[src/rtl/alarm_pkg.sv]
// alarm_pkg: shared state type, default timing constants and timer width helper for the alarm ring controller.
package alarm_pkg;
  typedef enum logic [1:0] {IDLE, RING, SNOOZE} ring_state_t;
  localparam int DEF_RING_TIMEOUT_S = 60;
  localparam int DEF_SNOOZE_S = 300;
  localparam int DEF_MAX_SNOOZE = 3;
  function automatic int timer_w(input int a, input int b);
    return $clog2((a > b ? a : b) + 1);
  endfunction
endpackage

[src/rtl/sec_down_counter.sv]
// sec_down_counter: loadable seconds counter that counts down on tick, stops at 1, and pulses expire on the last tick.
module sec_down_counter #(
  parameter int W = 8
) (
  input  logic         clk,
  input  logic         rst,
  input  logic         load,
  input  logic [W-1:0] load_val,
  input  logic         tick,
  output logic [W-1:0] count,
  output logic         expire
);
  always_ff @(posedge clk)
    if (rst) count <= '0;
    else if (load) count <= load_val;
    else if (tick && count > W'(1)) count <= count - W'(1);
  assign expire = tick && count == W'(1);
endmodule

[src/rtl/alarm_ring_controller.sv]
// alarm_ring_controller: turns an alarm match into a ringing session with snooze, stop and auto-off.
module alarm_ring_controller
  import alarm_pkg::*;
#(
  parameter int RING_TIMEOUT_S = DEF_RING_TIMEOUT_S,
  parameter int SNOOZE_S       = DEF_SNOOZE_S,
  parameter int MAX_SNOOZE     = DEF_MAX_SNOOZE
) (
  input  logic                            clk,
  input  logic                            rst,
  input  logic                            tick_1hz,
  input  logic                            aa,
  input  logic                            snooze_btn,
  input  logic                            stop_btn,
  output logic                            buzzer,
  output logic                            ringing,
  output logic                            snoozing,
  output logic [$clog2(MAX_SNOOZE+1)-1:0] snooze_count
);
  localparam int TW = timer_w(RING_TIMEOUT_S, SNOOZE_S);
  localparam int SW = $clog2(MAX_SNOOZE + 1);
  ring_state_t state, state_n;
  logic aa_q, beep, beep_n, ev, load, expire;
  logic [SW-1:0] cnt_n;
  logic [TW-1:0] load_val, timer;
  assign ev = aa & ~aa_q;
  sec_down_counter #(.W(TW)) u_timer (
    .clk(clk), .rst(rst), .load(load), .load_val(load_val),
    .tick(tick_1hz), .count(timer), .expire(expire)
  );
  always_comb begin
    state_n = state;
    beep_n = beep;
    cnt_n = snooze_count;
    load = 1'b0;
    load_val = TW'(RING_TIMEOUT_S);
    case (state)
      IDLE:
        if (ev) begin
          state_n = RING;
          load = 1'b1;
          beep_n = 1'b1;
          cnt_n = '0;
        end
      RING:
        if (stop_btn) state_n = IDLE;
        else if (snooze_btn && snooze_count < SW'(MAX_SNOOZE)) begin
          state_n = SNOOZE;
          load = 1'b1;
          load_val = TW'(SNOOZE_S);
          cnt_n = snooze_count + SW'(1);
        end
        else if (expire) state_n = IDLE;
        else if (tick_1hz) beep_n = ~beep;
      SNOOZE:
        if (stop_btn) state_n = IDLE;
        else if (ev || expire) begin
          state_n = RING;
          load = 1'b1;
          beep_n = 1'b1;
          cnt_n = ev ? '0 : snooze_count;
        end
      default: state_n = IDLE;
    endcase
    if (state_n == IDLE) begin
      beep_n = 1'b0;
      cnt_n = '0;
    end
  end
  always_ff @(posedge clk)
    if (rst) begin
      state <= IDLE;
      aa_q <= 1'b0;
      beep <= 1'b0;
      snooze_count <= '0;
    end else begin
      state <= state_n;
      aa_q <= aa;
      beep <= beep_n;
      snooze_count <= cnt_n;
    end
  // a live session always holds a loaded, non-zero timer
  always_ff @(posedge clk)
    if (!rst && state != IDLE) assert (timer != '0);
  assign ringing = state == RING;
  assign snoozing = state == SNOOZE;
  assign buzzer = ringing & beep;
endmodule

[config.mk]
export PLATFORM = ihp-sg13g2
export DESIGN_NAME = alarm_ring_controller
export DESIGN_NICKNAME = d
export VERILOG_FILES = /design/src/rtl/alarm_pkg.sv /design/src/rtl/sec_down_counter.sv /design/src/rtl/alarm_ring_controller.sv
export SDC_FILE = /design/constraint.sdc
export NUM_CORES = 1
export LEC_CHECK = 0
export BUFFER_PORTS_ARGS = -buffer_cell sg13g2_buf_4
export CORE_ASPECT_RATIO = 1.1
export CORE_UTILIZATION = 31
export CTS_CLUSTER_SIZE = 7
export DETAILED_ROUTE_END_ITERATION = 10
export PLACE_DENSITY = 0.48
export RECOVER_POWER = 50
export SYNTH_ARGS = -nofsm -noshare
export SYNTH_HDL_FRONTEND = slang
export SYNTH_SLANG_ARGS = --single-unit
[constraint.sdc]
create_clock -name clk -period 3.4 [get_ports clk]
set_clock_uncertainty 0.05 [all_clocks]
set_input_delay 0.34 -clock clk [delete_from_list [all_inputs] [get_ports clk]]
set_output_delay 0.34 -clock clk [all_outputs]
set_load 0.05 [all_outputs]
==> After elaboration in Yosys (flattened, before gate mapping) <==
Index checks and enable logic that the tools add are counted.
{ "totals": {"register_bits": 15, "output_inout_bits": 5} }
{ "classes": {"addsub": 2, "n_lt_le_gt_ge": 2, "n_eq_ne": 11, "muxes": 32, "n_bitwise": 4, "n_reduce_logical": 11} }
{ "ops": {"columns": ["op", "n"], "rows": [
  ["$mux 9", 5],
  ["$mux 2", 11],
  ["$mux 1", 12],
  ["$ne 2x2->1 const B", 6],
  ["$pmux 2 s3", 2],
  ["$eq 9x1->1 const B", 1],
  ["$gt 9x1->1 const B", 1],
  ["$sub 9x1->9 const B", 1],
  ["$reduce_and 8->1", 1],
  ["$pmux 1 s3", 2],
  ["$reduce_and 5->1", 1],
  ["$logic_not 2->1", 2],
  ["$ne 2x1->1 const B", 2],
  ["$logic_and 1x1->1", 3],
  ["$reduce_bool 3->1", 1],
  ["$add 2x1->2 const B", 1],
  ["$and 1x1->1", 2],
  ["$eq 2x1->1 const B", 1],
  ["$eq 2x2->1 const B", 1],
  ["$lt 2x2->1 const B", 1],
  ["$not 1->1", 2],
  ["$reduce_bool 2->1", 1],
  ["$reduce_or 2->1", 1],
  ["$logic_or 1x1->1", 1]
]} }

==> Longest topological paths before layout <==
Gate-level depths: netlist of the first run.
{ "depth": {"depth_word": 8, "depth_mapped": 6, "mapped_depth_nobuf": 6} }

==> Modules after synthesis <==
Synthesis of the first run repeated with hierarchy kept, for this count alone.
{ "unflattened": {"hier_cells": 113, "hier_area_um2": 1683.6} }
{ "modules_own_cells": {"columns": ["mod", "n_inst", "cells_each", "area_each_um2", "seq_area_each_um2"], "rows": [
  ["sec_down_counter", 1, 61, 950.7, 440.9],
  ["alarm_ring_controller", 1, 52, 732.9, 293.9]
]} }

==> Worst setup path before layout of the first run <==
No wires, ideal clock.
{ "synth_timing": {"kind": "register to register", "from": "register state[1]", "to": "register u_timer.count[0]", "t_arrival_ps": 1088, "required_time_ps": 3228, "slack_ps": 2139, "path_stages_with_launch": 6, "n_path_buf": 0, "synth_period_minus_slack_ps": 1261, "path_cell_list": "dfrbpq_1 -> nor2b_1 -> and3_1 -> a21oi_1 -> nand3b_1 -> nor2_1"} }
{ "synth_via": {"elab_chain_len": 3, "elab_cells_between_ends": 7, "classes_between": "eq/ne (2); mux (3); reduce/logical (2)"} }
{ "synth_lines": {"columns": ["element", "line", "text"], "rows": [
  ["start: declaration", "alarm_ring_controller.sv:22", "ring_state_t state, state_n;"],
  ["start signal: assignment", "alarm_ring_controller.sv:77", "state <= state_n;"],
  ["$eq 2x2->1 *", null, null],
  ["via snoozing", "alarm_ring_controller.sv:17", "output logic snoozing,"],
  ["$pmux 1 s3 *", "alarm_ring_controller.sv:37", "case (state)"],
  ["$mux 9 or $reduce_bool 2->1 (tied branches)", null, null],
  ["end signal: assignment", "sec_down_counter.sv:15", "else if (load) count <= load_val;"],
  ["end signal: assignment", "sec_down_counter.sv:16", "else if (tick && count > W'(1)) count <= count - W'(1);"],
  ["end: declaration", "sec_down_counter.sv:10", "output logic [W-1:0] count,"]
]} }
The timed path passes the listed nets; every way through them passes the cells marked *.
A chain may end at the register's enable or synchronous reset.

==> Worst setup path after layout of the first run <==
{ "layout_timing": {"from": "register u_timer.count[5]", "to": "register snooze_count[0]"} }
{ "layout_via": {"elab_chain_len": 8, "elab_cells_between_ends": 13, "classes_between": "eq/ne (2); mux (6); reduce/logical (5)"} }
{ "layout_lines": {"columns": ["element", "line", "text"], "rows": [
  ["$eq 9x1->1 *", "sec_down_counter.sv:17", "assign expire = tick && count == W'(1);"],
  ["$logic_and 1x1->1 *", "sec_down_counter.sv:17", null],
  ["$mux 2 or $logic_or 1x1->1 (tied branches)", "alarm_ring_controller.sv:53, alarm_ring_controller.sv:57", null],
  ["$mux 2, on equally long branches", "alarm_ring_controller.sv:47, alarm_ring_controller.sv:57", null],
  ["$mux 2, on equally long branches", "alarm_ring_controller.sv:46, alarm_ring_controller.sv:56", null],
  ["$pmux 2 s3", "alarm_ring_controller.sv:37", null],
  ["$logic_not 2->1", "alarm_ring_controller.sv:65", "if (state_n == IDLE) begin"],
  ["$reduce_or 2->1 (no source line)", null, null],
  ["end signal: assignment", "alarm_ring_controller.sv:80", "snooze_count <= cnt_n;"],
  ["end: declaration", "alarm_ring_controller.sv:18", "output logic [$clog2(MAX_SNOOZE+1)-1:0] snooze_count"]
]} }
Mark *: on every way between the ends. The rest lies on a longest branch, timed or not.

==> results.sh, run 1 <==
export IMPL_initial_utilization_pct=32.7
export IMPL_p_switching_w=0.0000872
export IMPL_drive_above_1_share_pct=10.9
export IMPL_cp_arrival_ns=1.44
export IMPL_final_nets=135
export IMPL_vias=750
export IMPL_cts_sinks=15
export IMPL_synth_top_area_share_pct=46.0
export IMPL_start_kind="flop"
export IMPL_cts_resized=0
export IMPL_clock_fmax_mhz=696
export IMPL_via_per_inst=5.86
export IMPL_netlist_instances=98
export IMPL_clkLatencyLatePin_ns=0.18
export IMPL_relSlewSlack_pct=83.0
export IMPL_grt_pass1_vias=804
export IMPL_grt_pass1_wl_mm=5.02
export IMPL_core_area_sq_mm=0.00490
export IMPL_cts_tree="built"
export IMPL_seq_area_frac_synth_pct=46.0
export IMPL_p_total_w=0.000425
export IMPL_cts_buffers=5
export IMPL_powerDensity_mw_per_mm2=227
export IMPL_place_congestion=0.469
export IMPL_postPlaceCellArea_sq_mm=0.00185
export IMPL_fin_setup_tns_ns=0
export IMPL_synth_area_sq_mm=0.00160
export IMPL_ir_drop_mv=4.74
export IMPL_yosysMostFrequentCell="dfrbpq_1"
export IMPL_cts_root_buf="buf_4"
export IMPL_status="finished, final reports clean"
export IMPL_hold_violations=0
export IMPL_hold_slack_ns=0.261
export IMPL_die_area_sq_mm=0.0114
export IMPL_synth_top_cell_by_area="dfrbpq_1"
export IMPL_ios=11
export IMPL_clk_pin_slew_ns=0.04
export IMPL_p_leak_nw=192
export IMPL_ys_ff_latch=15
export IMPL_overflow=0
export IMPL_die_w_um=103
export IMPL_syn_area_per_cell_sq_um=16.3
export IMPL_synth_ff_type="dfrbpq_1"
export IMPL_synth_cell_types=27
export IMPL_drc_errors=0
export IMPL_syn2layout_area_growth_pct=17.0
export IMPL_setup_viol=0
export IMPL_path_class="reg -> reg"
export IMPL_row_count=19
export IMPL_cts_hold_buffers=0
export IMPL_switching_share_pct=20.5
export IMPL_critPathMaxFanout=5
export IMPL_netlist_top_cells_area="dfrbpq_1 46%, a21oi_1 5.7%, xor2_1 4.5%"
export IMPL_n_antenna_cell=0
export IMPL_p_int_w=0.000338
export IMPL_final_cell_area_sq_mm=0.00187
export IMPL_grt_max_degree=9
export IMPL_seq_power_share_pct=62.6
export IMPL_cts_htree_levels=2
export IMPL_final_max_slew_violation_count=0
export IMPL_fin_crit_sh_pct=42.2
export IMPL_drv_fanout=0
export IMPL_ant_nets=0
export IMPL_worstHoldPathType="reg -> reg"
export IMPL_io_buffers=10
export IMPL_clkPwrFrac_pct=22.9
export IMPL_rsz0062_at_grt="no"
export IMPL_synth_warnings=1
export IMPL_dr_pass1_iters=4
export IMPL_dp_final_hpwl_mm=2.45
export IMPL_antenna_found_initial=0
export IMPL_period_minus_slack_ns=1.44
export IMPL_grt_use_total_pct=4.16
export IMPL_ys_top_cells_by_count="15 x dfrbpq_1, 10 x a21oi_1, 8 x nand2_1"
export IMPL_fp_dieH_um=110
export IMPL_wl_per_cell_um=23.6
export IMPL_wl_mm=3.02
export IMPL_cts_setup_buffers=0
export IMPL_critPathRequiredTime_ns=3.41
export IMPL_tightest_slew_ns=0.426
export IMPL_combPwrFrac_pct=14.5
export IMPL_drt_initial_drc_count=56
export IMPL_clock_tree_buffer_depth=2
export IMPL_endpoint_kind="flop"
export IMPL_tap_cells=0
export IMPL_maxCapViolations=0
-- cell families after synthesis --
group | count (synthesis) | share of synthesized area, %
AO/OA/AOI/OAI | 15 | 9.53
other | 1 | 0.454
flip-flops | 15 | 46.0
AND/OR/NAND/NOR | 54 | 34.2
XOR/XNOR | 6 | 5.45
buffers and inverters | 5 | 2.16
multiplexers | 2 | 2.27
-- critical path: stages, from the launching register on --
cell and delay [ns]:
dfrbpq_1 0.22, nor4_1 0.40, and3_1 0.24, nor2_1 0.07
a221oi_1 0.24, nor3_1 0.09
-- per-stage QoR --
| stage | setup WS, ns | std cells | util [%] |
|---|---|---|---|
| 5_1_grt | 1.83 | 128 | 38.2 |
| 2_1_floorplan | 2.14 | 112 | - |
| 4_1_cts | 2.08 | 128 | 39.3 |
| 3_5_place_dp | 2.03 | 122 | 37.7 |
| 6_report | 1.96 | 128 | 38.2 |
| 3_3_place_gp | 2.01 | 122 | 37.7 |
-- sequential cells by signal, summed over array words and instances, names as in the netlist --
| name | count |
|---|---|
| u_timer.count | 9 |
| snooze_count | 2 |
| aa_q | 1 |
| beep | 1 |
| state | 2 |
-- layer usage --
layer   up-vias  routed length (um)  global-route usage (%)
Metal5        -                  14                       0
Metal4        2                  61                       0
Metal3       15                1310                    6.51
Metal2      326                1630                    10.6
Metal1      407                   -                       -
-- power by group through the flow --
stage / combinational [W] / clock (W) / sequential, W
6_report: 0.0000615 / 0.0000975 / 0.000266
5_1_grt: 0.0000700 / 0.000109 / 0.000267
4_1_cts: 0.0000633 / 0.000101 / 0.000266
3_5_place_dp: 0.0000629 / 0 / 0.000269
3_3_place_gp: 0.0000624 / 0 / 0.000269
2_1_floorplan: 0.0000463 / 0 / 0.000266
-- layout make-up --
class,count,area (sq um)
sequential,15,735
fill,333,3020
multi-input combinational,77,806
clock buffer,5,72.6
tie,15,109
inverter,4,27.2
timing repair buffer,11,116
clock inverter,1,5.44
-- cell usage in the layout, fill, tap and decap left out, drive strengths merged, types with 3 or more instances in the layout --
cell type	synthesis	layout
nor2b	5	5
inv	4	5
dfrbpq	15	15
nand3b	3	3
nor2	7	7
and3	4	4
nand2	9	9
a221oi	3	3
tiehi	1	15
and2	4	4
a21oi	10	10
nand2b	3	3
xor2	5	5
buf	1	16
nor3	7	7
nand3	6	6
-- worst paths after layout --
check	start	end	slack [ns]	cells after the start
max	u_timer.count[5]	snooze_count[0]	1.96	5
min	u_timer.count[8]	u_timer.count[8]	0.26	2
max reg2reg	u_timer.count[5]	snooze_count[0]	1.96	5
min reg2reg	u_timer.count[8]	u_timer.count[8]	0.26	2
Power figures use the tool's default switching activity.
==> run 2, diff against run 1 <==
--- a/config.mk
+++ b/config.mk
@@ -10,7 +10,7 @@
 export CORE_UTILIZATION = 31
 export CTS_CLUSTER_SIZE = 7
 export DETAILED_ROUTE_END_ITERATION = 10
-export PLACE_DENSITY = 0.48
+export PLACE_DENSITY = 0.5
 export RECOVER_POWER = 50
 export SYNTH_ARGS = -nofsm -noshare
 export SYNTH_HDL_FRONTEND = slang
==> constraint.sdc (replaced) <==
create_clock -name clk -period 1.2 [get_ports clk]
set_clock_uncertainty 0.05 [all_clocks]
set_input_delay 0.12 -clock clk [delete_from_list [all_inputs] [get_ports clk]]
set_output_delay 0.12 -clock clk [all_outputs]
set_load 0.05 [all_outputs]
==> run 2 against run 1 <==
Utilization grew 3.6 points; cell area rose by 9.4%; sequential power rose to 2.8 times the previous value; clock power rose to 2.8 times the previous value; global-route usage hardly changed; critical endpoint is now snooze_count[1].
==> results.sh, run 2 (same netlist as run 1, synthesis figures left out) <==
export IMPL_status="finished, final reports clean"
export IMPL_tap_cells=0
export IMPL_fill_cells=326
export IMPL_cts_sinks=15
export IMPL_io_buffers=10
export IMPL_period_minus_slack_ns=1.14
export IMPL_cpMaxStageDelayCell="dfrbpq_1"
export IMPL_syn2layout_area_growth_pct=28.0
export IMPL_die_area_sq_mm=0.0114
export IMPL_antenna_found_initial=0
export IMPL_layout_setup_ws_ns=0.0631
export IMPL_r2r_setup_slack_ns=0.06
export IMPL_clkLatencyLatePin_ns=0.18
export IMPL_drc_errors=0
export IMPL_setup_viol=0
export IMPL_wl_per_cell_um=21.2
export IMPL_hold_violations=0
export IMPL_overflow=0
export IMPL_drv_fanout=0
export IMPL_dpl_worst_slack_ns=-0.00416
export IMPL_start_kind="flop"
export IMPL_drive_above_1_share_pct=18.6
export IMPL_r2r_end="snooze_count[1]"
export IMPL_reg_largest_list="u_timer.count x9, snooze_count x2, state x2"
export IMPL_regArea_sq_um=738
export IMPL_ios=11
export IMPL_cts_htree_levels=2
export IMPL_worstHoldPathType="in -> reg"
export IMPL_wl_mm=3.08
export IMPL_crit_top_cell="buf_2"
export IMPL_fp_dieH_um=110
export IMPL_worstHoldStart="rst"
export IMPL_powerDensity_mw_per_mm2=609
export IMPL_drt_initial_drc_count=33
export IMPL_grt_use_total_pct=4.12
export IMPL_cts_tree="built"
export IMPL_slowest_delay_ns=0.19
export IMPL_final_max_slew_violation_count=0
export IMPL_initial_utilization_pct=32.7
export IMPL_relSlewSlack_pct=91.1
export IMPL_fin_crit_sh_pct=94.7
export IMPL_cts_root_buf="buf_4"
export IMPL_clock_tree_buffer_depth=2
export IMPL_crit_chain="nor4_2 -> buf_2 -> and3_1 -> nor2_1 -> a221oi_1 -> buf_2 -> nor3_1"
export IMPL_maxCapViolations=0
export IMPL_largest_register="u_timer.count"
export IMPL_critPathRequiredTime_ns=1.22
export IMPL_path_class="reg -> reg"
export IMPL_die_w_um=103
export IMPL_tightest_slew_ns=0.222
export IMPL_final_common_cell="buf_1"
export IMPL_clk_pin_slew_ns=0.04
export IMPL_clock_fmax_mhz=880
export IMPL_largest_reg_flops=9
export IMPL_hold_path_depth=2
export IMPL_dp_final_hpwl_mm=2.51
export IMPL_cp_arrival_ns=1.16
export IMPL_rsz0062_at_grt="yes"
export IMPL_regToRegStartpoint="u_timer.count[5]"
export IMPL_grt_max_degree=8
export IMPL_via_per_inst=5.50
export IMPL_place_congestion=0.459
export IMPL_vias=798
export IMPL_final_cell_mix="18 x buf_1, 15 x tiehi, 13 x dfrbpq_1"
export IMPL_cts_buffers=5
export IMPL_grt_pass1_vias=825
export IMPL_grt_pass1_wl_mm=5.01
export IMPL_n_antenna_cell=0
export IMPL_p_leak_nw=183
export IMPL_min_to="aa_q"
export IMPL_critPathMaxFanout=5
export IMPL_ant_nets=0
export IMPL_hold_slack_ns=0.0376
export IMPL_final_nets=152
export IMPL_p_total_w=0.00125
export IMPL_final_util_pct=41.8
export IMPL_row_count=19
export IMPL_core_area_sq_mm=0.00490
export IMPL_endpoint_kind="flop"
export IMPL_ir_drop_mv=9.32
export IMPL_dr_pass1_iters=4
export IMPL_r2r_worst_path_cells=7
export IMPL_multi_input_area_sq_um=840
[run 2: metal layers]
layer,track usage (%),up-vias,routed length [um]
Metal1,-,442,-
Metal2,10.6,350,1720
Metal3,6.42,6,1350
Metal4,0,0,12
Metal5,0,-,0
[run 2: final cells by class]
| cell class | count | area share [%] |
|---|---|---|
| multi-input combinational | 77 | 41.0 |
| timing repair buffer | 28 | 12.4 |
| sequential | 15 | 36.1 |
| clock inverter | 1 | 0.266 |
| tie | 15 | 5.32 |
| inverter | 4 | 1.33 |
| clock buffer | 5 | 3.55 |
[run 2: worst max-delay path, delay by kind of cell, from the launching register on]
family | cells | cell delay, ns
DFF | 1 | 0.19
and+or+nand+nor | 4 | 0.37
buffers and inverters | 2 | 0.26
AOI/OAI and AO/OA | 1 | 0.15
[run 2: through the flow]
step                      area [sq um]  instances  TNS (ns)
after floorplan                   1700        112         0
after global placement            1930        133         0
after detailed placement          1930        133  -0.00416
after CTS                         2020        140         0
after global routing              2050        145   -0.0796
final                             2050        145         0
[run 2: report_power, final]
group	switching (W)	internal [W]	total, W
logic	0.000121	0.000102	0.000223
clock network	0.000120	0.000155	0.000275
registers	0.0000199	0.000729	0.000749
[run 2: worst max path at each step]
stage	from	endpoint	slack (ns)	cells past startpoint
floorplan	state[1]	snooze_count[1]	0.1	6
global placement	u_timer.count[5]	beep	0.04	5
detailed placement	u_timer.count[5]	beep	-0.004	5
CTS	u_timer.count[3]	beep	0.02	5
global route	u_timer.count[1]	u_timer.count[7]	-0.03	6
finish	u_timer.count[5]	snooze_count[1]	0.06	7
[run 2: repair_timing]
item | CTS | global route
setup buffers | 1 | 5
gates cloned | 0 | 0
pin swaps | 1 | 9
gates resized for setup | 0 | 8
hold buffers | 0 | 0
endpoints found under the setup margin | 1 | 9
==> run 3, diff against run 2 <==
--- a/config.mk
+++ b/config.mk
@@ -8,8 +8,10 @@
 export BUFFER_PORTS_ARGS = -buffer_cell sg13g2_buf_4
 export CORE_ASPECT_RATIO = 1.1
 export CORE_UTILIZATION = 31
+export CTS_CLUSTER_DIAMETER = 80
 export CTS_CLUSTER_SIZE = 7
 export DETAILED_ROUTE_END_ITERATION = 10
+export GPL_TIMING_DRIVEN = 0
 export PLACE_DENSITY = 0.5
 export RECOVER_POWER = 50
 export SYNTH_ARGS = -nofsm -noshare
==> run 3 against run 2 <==
Maximum frequency fell by 2.5%; count of clock-buffer cells in the layout did not move; flip-flop and latch count did not move; critical path depth rose by 1; final cell count rose by 2.1%; cell area rose by 2.5%; sequential share of layout area fell by 0.70 points; combinational power fell by 3%; critical endpoint is now u_timer.count[6]; largest power group unchanged; sequential power rose by 0.9%; global-route usage fell by 0.23 points; non-clock buffer count rose by 3.
==> results.sh, run 3 (same netlist as run 1, synthesis figures left out) <==
export IMPL_regArea_sq_um=742
export IMPL_grt_pass1_wl_mm=4.67
export IMPL_reg_largest_list="u_timer.count x9, snooze_count x2, state x2"
export IMPL_status="finished, final reports clean"
export IMPL_relSlewSlack_pct=91.3
export IMPL_ios=11
export IMPL_dr_pass1_iters=4
export IMPL_fin_crit_sh_pct=97.2
export IMPL_slowest_delay_ns=0.22
export IMPL_wl_metal3_mm=1.29
export IMPL_critPathMaxFanout=5
export IMPL_grt_max_degree=9
export IMPL_vias=836
export IMPL_fill_cells=312
export IMPL_p_leak_nw=183
export IMPL_crit_buf_inv=3
export IMPL_endpoint_kind="flop"
export IMPL_start_kind="flop"
export IMPL_cts_htree_levels=2
export IMPL_die_w_um=103
export IMPL_worstHoldPathType="in -> reg"
export IMPL_final_common_cell="buf_1"
export IMPL_metal4_length_um=46
export IMPL_place_congestion=0.456
export IMPL_antenna_found_initial=0
export IMPL_clkLatencyLatePin_ns=0.18
export IMPL_ant_nets=0
export IMPL_clk_pin_slew_ns=0.04
export IMPL_fp_dieH_um=110
export IMPL_powerDensity_mw_per_mm2=594
export IMPL_largest_reg_flops=9
export IMPL_fin_setup_tns_ns=0
export IMPL_tap_cells=0
export IMPL_cp_top_family="simple AND/OR/NAND/NOR gates"
export IMPL_initial_utilization_pct=32.7
export IMPL_hold_violations=0
export IMPL_p_total_w=0.00125
export IMPL_via_per_inst=5.65
export IMPL_crit_chain="nor4_2 -> buf_2 -> buf_1 -> and2_1 -> a21oi_1 -> nand3b_1 -> buf_4 -> nor2_1"
export IMPL_metal2Wirelength_mm=1.60
export IMPL_clock_fmax_mhz=858
export IMPL_period_minus_slack_ns=1.17
export IMPL_rsz0062_at_grt="yes"
export IMPL_cp_arrival_ns=1.18
export IMPL_largest_register="u_timer.count"
export IMPL_cpMaxStageDelayCell="dfrbpq_1"
export IMPL_grt_pass1_vias=846
export IMPL_tightest_slew_ns=0.219
export IMPL_row_count=19
export IMPL_multi_input_area_sq_um=855
export IMPL_die_area_sq_mm=0.0114
export IMPL_final_cell_mix="21 x buf_1, 15 x tiehi, 13 x buf_4"
export IMPL_cts_tree="built"
export IMPL_final_cell_area_sq_mm=0.00210
export IMPL_cts_buffers=5
export IMPL_cts_root_buf="buf_4"
export IMPL_final_max_slew_violation_count=0
export IMPL_postPlaceCellArea_sq_mm=0.00186
export IMPL_dp_final_hpwl_mm=2.11
export IMPL_overflow=0
export IMPL_critPathRequiredTime_ns=1.21
export IMPL_setup_viol=0
export IMPL_dpl_worst_slack_ns=-0.0283
export IMPL_final_nets=155
export IMPL_syn2layout_area_growth_pct=31.2
export IMPL_drv_fanout=0
export IMPL_wl_per_cell_um=19.9
export IMPL_io_buffers=10
export IMPL_drive_above_1_share_pct=20.9
export IMPL_maxCapViolations=0
export IMPL_hold_slack_ns=0.0426
export IMPL_cts_sinks=15
export IMPL_clock_tree_buffer_depth=2
export IMPL_drc_errors=0
export IMPL_ir_drop_mv=7.74
export IMPL_wl_mm=2.94
export IMPL_drt_initial_drc_count=38
export IMPL_grt_use_total_pct=3.89
export IMPL_path_class="reg -> reg"
export IMPL_core_area_sq_mm=0.00490
export IMPL_layout_setup_ws_ns=0.0342
export IMPL_n_antenna_cell=0
## run 3: cell types whose count changed in the layout (fill, tap and decap cells not counted), moves of 2 or more
| cell | delta |
|---|---|
| buf_1 | +3 |
| buf_2 | -2 |
| buf_4 | +2 |
| dfrbpq_1 | -2 |
| dfrbpq_2 | +2 |
| nor3_1 | -2 |
| nor3_2 | +2 |
## run 3: final cells by class
type	count	share of cell area, %
Buffer	1	0.346
Timing Repair Buffer	30	13.3
Tie cell	15	5.19
Clock buffer	5	3.46
Clock inverter	1	0.260
Sequential cell	15	35.4
Inverter	4	1.30
Multi-Input combinational cell	77	40.7
## run 3: worst register-to-register path, delay by kind of cell, from the launching register on
| family | cells | stage delay [ns] |
|---|---|---|
| flops | 1 | 0.22 |
| simple gates | 4 | 0.34 |
| buf+inv | 3 | 0.27 |
| compound gates | 1 | 0.16 |
## run 3: final timing paths
kind | cells past startpoint | end | slack, ns | start
worst min register to register | 2 | u_timer.count[8] | 0.27 | u_timer.count[8]
worst max register to register | 8 | u_timer.count[6] | 0.03 | u_timer.count[2]
worst max-delay path | 8 | u_timer.count[6] | 0.03 | u_timer.count[2]
worst min-delay path | 2 | aa_q | 0.04 | aa
## run 3: layer usage
metal | vias to the layer above | part of all wire (%) | GRT usage (%)
Metal1 | 442 | - | -
Metal2 | 372 | 55 | 9.02
Metal3 | 20 | 44 | 6.80
Metal4 | 2 | 1.6 | 0
Metal5 | - | 0.068 | 0
## run 3: where the power goes
group          switching [W]  internal [W]
combinational       0.000113      0.000103
sequential         0.0000244      0.000731
clock               0.000120      0.000155
total               0.000258      0.000989
## run 3: metrics by stage
stage	utilization [%]	instances
5_1_grt	42.8	148
6_report	42.8	148
3_3_place_gp	37.8	122
2_1_floorplan	-	112
4_1_cts	40.4	134
3_5_place_dp	37.9	123
## run 3: timing repair
action,in CTS,in global routing
pin swaps,4,7
setup buffers,5,14
resized for setup,0,9
endpoints found under the hold margin,0,0
setup endpoints to repair,4,12
hold buffers,0,0
